<file path="config.mk">
export PLATFORM = ihp-sg13g2
export DESIGN_NAME = l2_mshr_alloc
export DESIGN_NICKNAME = d
export VERILOG_FILES = /design/src/rtl/l2_mshr_alloc.sv
export SDC_FILE = /design/constraint.sdc
export NUM_CORES = 1
export LEC_CHECK = 0
export BUFFER_PORTS_ARGS = -buffer_cell sg13g2_buf_2
export CAP_MARGIN = 10
export CORE_MARGIN = 25
export CORE_UTILIZATION = 61
export CTS_CLUSTER_SIZE = 6
export DETAILED_ROUTE_END_ITERATION = 10
export GPL_ROUTABILITY_DRIVEN = 0
export PLACE_DENSITY_LB_ADDON = 0.3
export SLEW_MARGIN = 20
export SYNTH_ARGS = -nofsm -noshare
export SYNTH_HDL_FRONTEND = slang
export SYNTH_SLANG_ARGS = --single-unit
</file>
<file path="constraint.sdc">
create_clock -name clk -period 2.3 [get_ports clk]
set_input_delay 0.115 -clock clk [delete_from_list [all_inputs] [get_ports clk]]
set_output_delay 0.115 -clock clk [all_outputs]
set_load 0.005 [all_outputs]
</file>
<file path="src/rtl/l2_mshr_alloc.sv">
// L2 MSHR allocator: lowest-free index grant, set-conflict wait, l2_regs triggers.
// Optional L2_MSHR_OCC_STATS_EN adds occ_hwm (peak valid-entry count).
module l2_mshr_alloc #(
    parameter int N_MSHR    = 8,
    parameter int MSHR_BITS = 3,
    parameter int SET_BITS  = 9
) (
    input  logic                 clk,
    input  logic                 rst,
    input  logic                 req_valid,
    output logic                 req_ready,
    input  logic [SET_BITS-1:0]  req_set,
    input  logic                 rel_valid,
    input  logic [MSHR_BITS-1:0] rel_i,
    output logic                 add_mshr_entry,
    output logic                 incr_mshr_cnt,
    output logic [MSHR_BITS-1:0] mshr_i,
    output logic                 set_set_conflict,
    output logic                 clr_set_conflict,
    output logic                 mshr_full,
`ifdef L2_MSHR_OCC_STATS_EN
    output logic [MSHR_BITS:0]   occ_hwm,
`endif
    output logic                 rel_err
);

    typedef enum logic {IDLE, CONFL} state_t;

    state_t               r_state;
    logic [N_MSHR-1:0]    r_vld;
    logic [SET_BITS-1:0]  r_set_q [N_MSHR];
    logic [SET_BITS-1:0]  r_cnf_set;
    logic                 r_rel_err;

    logic [SET_BITS-1:0]  w_cmp_set;
    logic                 w_hit;
    logic [MSHR_BITS-1:0] w_idx;
    logic                 w_full;
    logic                 w_rel_ok;
    logic                 w_rel_bad;
    logic                 w_fire;
    logic                 w_set_p;
    logic                 w_clr_p;

    // While waiting, the conflict is tracked against the captured set.
    always_comb begin
        w_cmp_set = (r_state == CONFL) ? r_cnf_set : req_set;
        w_hit     = 1'b0;
        w_idx     = '0;
        for (int k = 0; k < N_MSHR; k++) begin
            if (r_vld[k] && r_set_q[k] == w_cmp_set) w_hit = 1'b1;
        end
        for (int k = N_MSHR - 1; k >= 0; k--) begin
            if (!r_vld[k]) w_idx = MSHR_BITS'(k);
        end
    end

    assign w_full    = &r_vld;
    assign w_rel_ok  = rst && rel_valid && r_vld[rel_i];
    assign w_rel_bad = rst && rel_valid && !r_vld[rel_i];
    assign w_fire    = rst && req_valid && !w_full && !w_hit
                       && (r_state == IDLE);
    assign w_set_p   = rst && (r_state == IDLE) && req_valid && w_hit;
    assign w_clr_p   = rst && (r_state == CONFL) && (!req_valid || !w_hit);

    assign req_ready        = w_fire;
    assign add_mshr_entry   = w_fire && !w_rel_ok;
    assign incr_mshr_cnt    = w_rel_ok && !w_fire;
    assign mshr_i           = rst ? w_idx : '0;
    assign set_set_conflict = w_set_p;
    assign clr_set_conflict = w_clr_p;
    assign mshr_full        = rst && w_full;
    assign rel_err          = rst && r_rel_err;

    always_ff @(posedge clk) begin
        if (!rst) begin
            r_vld     <= '0;
            r_state   <= IDLE;
            r_cnf_set <= '0;
            r_rel_err <= 1'b0;
        end else begin
            // Grant index is free and release index is valid: never equal.
            if (w_rel_ok) r_vld[rel_i] <= 1'b0;
            if (w_fire) r_vld[w_idx] <= 1'b1;
            if (w_rel_bad) r_rel_err <= 1'b1;
            case (r_state)
                IDLE: begin
                    if (w_set_p) begin
                        r_state   <= CONFL;
                        r_cnf_set <= req_set;
                    end
                end
                CONFL: begin
                    if (w_clr_p) r_state <= IDLE;
                end
                default: r_state <= IDLE;
            endcase
        end
    end

    always_ff @(posedge clk) begin
        if (w_fire) r_set_q[w_idx] <= req_set;
    end

`ifdef L2_MSHR_OCC_STATS_EN
    logic [MSHR_BITS:0] r_hwm;
    logic [MSHR_BITS:0] w_occ;

    assign w_occ   = (MSHR_BITS+1)'($countones(r_vld));
    assign occ_hwm = rst ? r_hwm : '0;

    always_ff @(posedge clk) begin
        if (!rst) r_hwm <= '0;
        else if (w_occ > r_hwm) r_hwm <= w_occ;
    end
`endif

endmodule

</file>
==> metrics.yaml <==
diodes: 0
critical_path_class: "flop to output pin"
worst_path_largest_cell_delay_ns: 0.27
crit_slowest_cell: "mux2_2"
nNetsFinal: 574
required_ns: 2.18
clk_pin_slew_worst_paths_ns: 0.04
r2r_setup_slack_ns: 0.09
p_leak_nw: 314
die_area_um2: 29400
slew_headroom: 0.891
taps: 0
dp_cells: 514
arrival_ns: 2.11
synth_flop_cell: "dfrbpq_1"
core-area_um2: 14200
clock_sink_count: 91
vias: 3384
path_max_fanout: 8
nFillCells: 601
avgSynthCellArea_um2: 22.1
drt_first_pass_iters: 4
synth_cell_types: 32
worstSetupEndpointType: "output pin"
post-route-period-util: 0.966
clock_path_buffers: 2
fin_area_um2: 10300
ir_drop_mv: 3.81
drv_slew: 0
wl_per_cell_um: 29.3
hold_ws_ns: 0.112
synthesis.area_um2: 8990
start_kind: "flop"
htree_levels: 4
grt_pass1_wl_um: 24900
area_delta_synth_final_pct: 14.2
placed_area_um2: 9500
worst_pin_slew_ns: 0.273
drtIter0Drc: 170
status: "finished with violations"
via_per_inst: 6.03
stdcell_count: 561
ant_nets: 0
drc: 0
path_buf_inv: 3
maxCapViolCount: 0
numCtsBuffers: 17
skew_ns: 0.00465
crit_chain: "buf_8, mux2_2, xor2_1, nor4_1, and4_1, nor4_2, nand4_1, buf_2, a21oi_1, and2_1, buf_2"
root_buffer: "buf_4"
yosysWarningCount: 1
fin_util: 0.725
io_pins: 26
port_buffers: 25
ys_seq_area_frac: 0.496
grt-ovfl-total: 0
violations: "fanout limit"
grt_usage: 0.0784
fanout_violations: 1
start_util: 0.635
layout-drive-gt1-share: 0.123
power.density_nw_per_um2: 349
die_w_um: 171
max_freq_mhz: 450
ys_seq_elements: 91
antenna_found_initial: 0
hpwl_um: 12500
setup_tns_ns: 0
crit_top_cell: "buf_2"
grt_pass1_vias: 3550
postSynthCellCount: 407
cts_tree: "done"
num_rows: 31
min_period_ns: 2.22
critical-path-top-delay-family: "simple AND/OR/NAND/NOR gates"
clk_latency_ns: 0.34
routed_wl_um: 16500
worstHoldPathType: "primary input to flop"
grt_max_degree: 17
finalSetupViolations: 0
die_h_um: 171
finalHoldViolCount: 0
cell usage after synthesis, types with 2 or more instances:
master,n,share of area
dfrbpq_1,91,0.50
mux2_1,82,0.17
xor2_1,43,0.069
xnor2_1,29,0.047
and2_1,17,0.017
buf_4,16,0.026
buf_8,14,0.037
nand4_1,14,0.017
nor4_1,14,0.017
o21ai_1,12,0.012
a21oi_1,10,0.010
nand2_1,10,0.0081
mux2_2,9,0.020
inv_1,7,0.0042
nor2_1,7,0.0056
buf_1,4,0.0032
nand2b_1,4,0.0040
nand3_1,3,0.0030
nor3_1,3,0.0030
mux4_1,2,0.0085
nand3b_1,2,0.0028
nor4_2,2,0.0048
or2_1,2,0.0020
or3_2,2,0.0032
registers in the layout, indices dropped and copies added (netlist names):
signal     count
r_cnf_set      9
r_vld          8
r_rel_err      1
r_set_q       72
r_state        1
layout make-up:
type,count,area (µm²),area share
clock buffers,17,392,0.0382
inverters,7,38.1,0.00371
flip-flops and latches,91,4460,0.434
clock inverters,5,27.2,0.00265
multi-input cells,272,3870,0.376
tie cells,91,660,0.0643
repair buffers,78,829,0.0807
power by group:
part / switching [mW] / internal [mW]
Combinational: 0.147 / 0.161
Sequential: 0.0599 / 2.28
Clock: 0.396 / 0.531
worst min-delay path: cells and delay by family:
kind	cells	cell delay [ns]
AOI/OAI and AO/OA	2	0.13
and+or+nand+nor	1	0.06
buffers and inverters	1	0.08
worst paths after layout:
| check | start | end | cells past startpoint |
|---|---|---|---|
| max | r_state$_SDFF_PN0_ | add_mshr_entry | 11 |
| min | rel_i[1] | r_vld[2]$_SDFF_PN0_ | 4 |
| max reg2reg | r_state$_SDFF_PN0_ | r_set_q[0][4]$_DFFE_PP_ | 14 |
| min reg2reg | r_rel_err$_SDFFE_PN0P_ | r_rel_err$_SDFFE_PN0P_ | 2 |
placed cells by master, fill, tap and decap left out:
cell type | netlist | layout
dfrbpq_1 | 91 | 91
tiehi | 1 | 91
mux2_1 | 82 | 82
xor2_1 | 43 | 43
buf_1 | 4 | 30
xnor2_1 | 29 | 29
buf_2 | 1 | 28
buf_8 | 14 | 21
and2_1 | 17 | 17
nand4_1 | 14 | 14
nor4_1 | 14 | 12
inv_1 | 7 | 12
o21ai_1 | 12 | 12
dlygate4sd3_1 | 0 | 12
nand2_1 | 10 | 10
a21oi_1 | 10 | 10
mux2_2 | 9 | 9
nor2_1 | 7 | 7
nor4_2 | 2 | 4
nand2b_1 | 4 | 4
buf_4 | 16 | 4
nand3_1 | 3 | 3
nor3_1 | 3 | 3
mux4_1 | 2 | 2
nand3b_1 | 2 | 2
or3_2 | 2 | 2
or2_1 | 2 | 2
and4_1 | 1 | 1
and3_1 | 1 | 1
nor3_2 | 1 | 1
or4_1 | 1 | 1
nor2b_1 | 1 | 1
metrics by stage:
step | worst slack (ns) | total power, mW
finish | 0.0772 | 3.58
global route | -0.0287 | 3.68
CTS | 0.0188 | 3.56
detailed placement | 0.130 | 2.64
global placement | 0.156 | 2.63
floorplan | 0.547 | 2.58
metal layers:
metal | track usage | routed length, µm
Metal5 | 0 | 0
Metal4 | 0.00450 | 652
Metal3 | 0.128 | 7390
Metal2 | 0.188 | 8410
repair_timing:
| action | CTS | global route |
|---|---|---|
| gates resized for setup | 0 | 7 |
| endpoints found under the setup margin | 0 | 21 |
| setup buffers | 0 | 13 |
| endpoints found under the hold margin | 10 | 6 |
| hold buffers | 8 | 4 |
cell families (layout without fill, tap and decap cells):
logic type                count (synthesis)  after routing  synth area share
DFF                                      91             91             0.496
buffers and inverters                    43            107            0.0761
other                                     1             91          0.000807
muxes                                    93             93             0.194
and+or+nand+nor                          85             85            0.0952
xor gates and xnor gates                 72             72             0.116
AOI/OAI and AO/OA                        22             22            0.0222
Power figures use the tool's default switching activity.
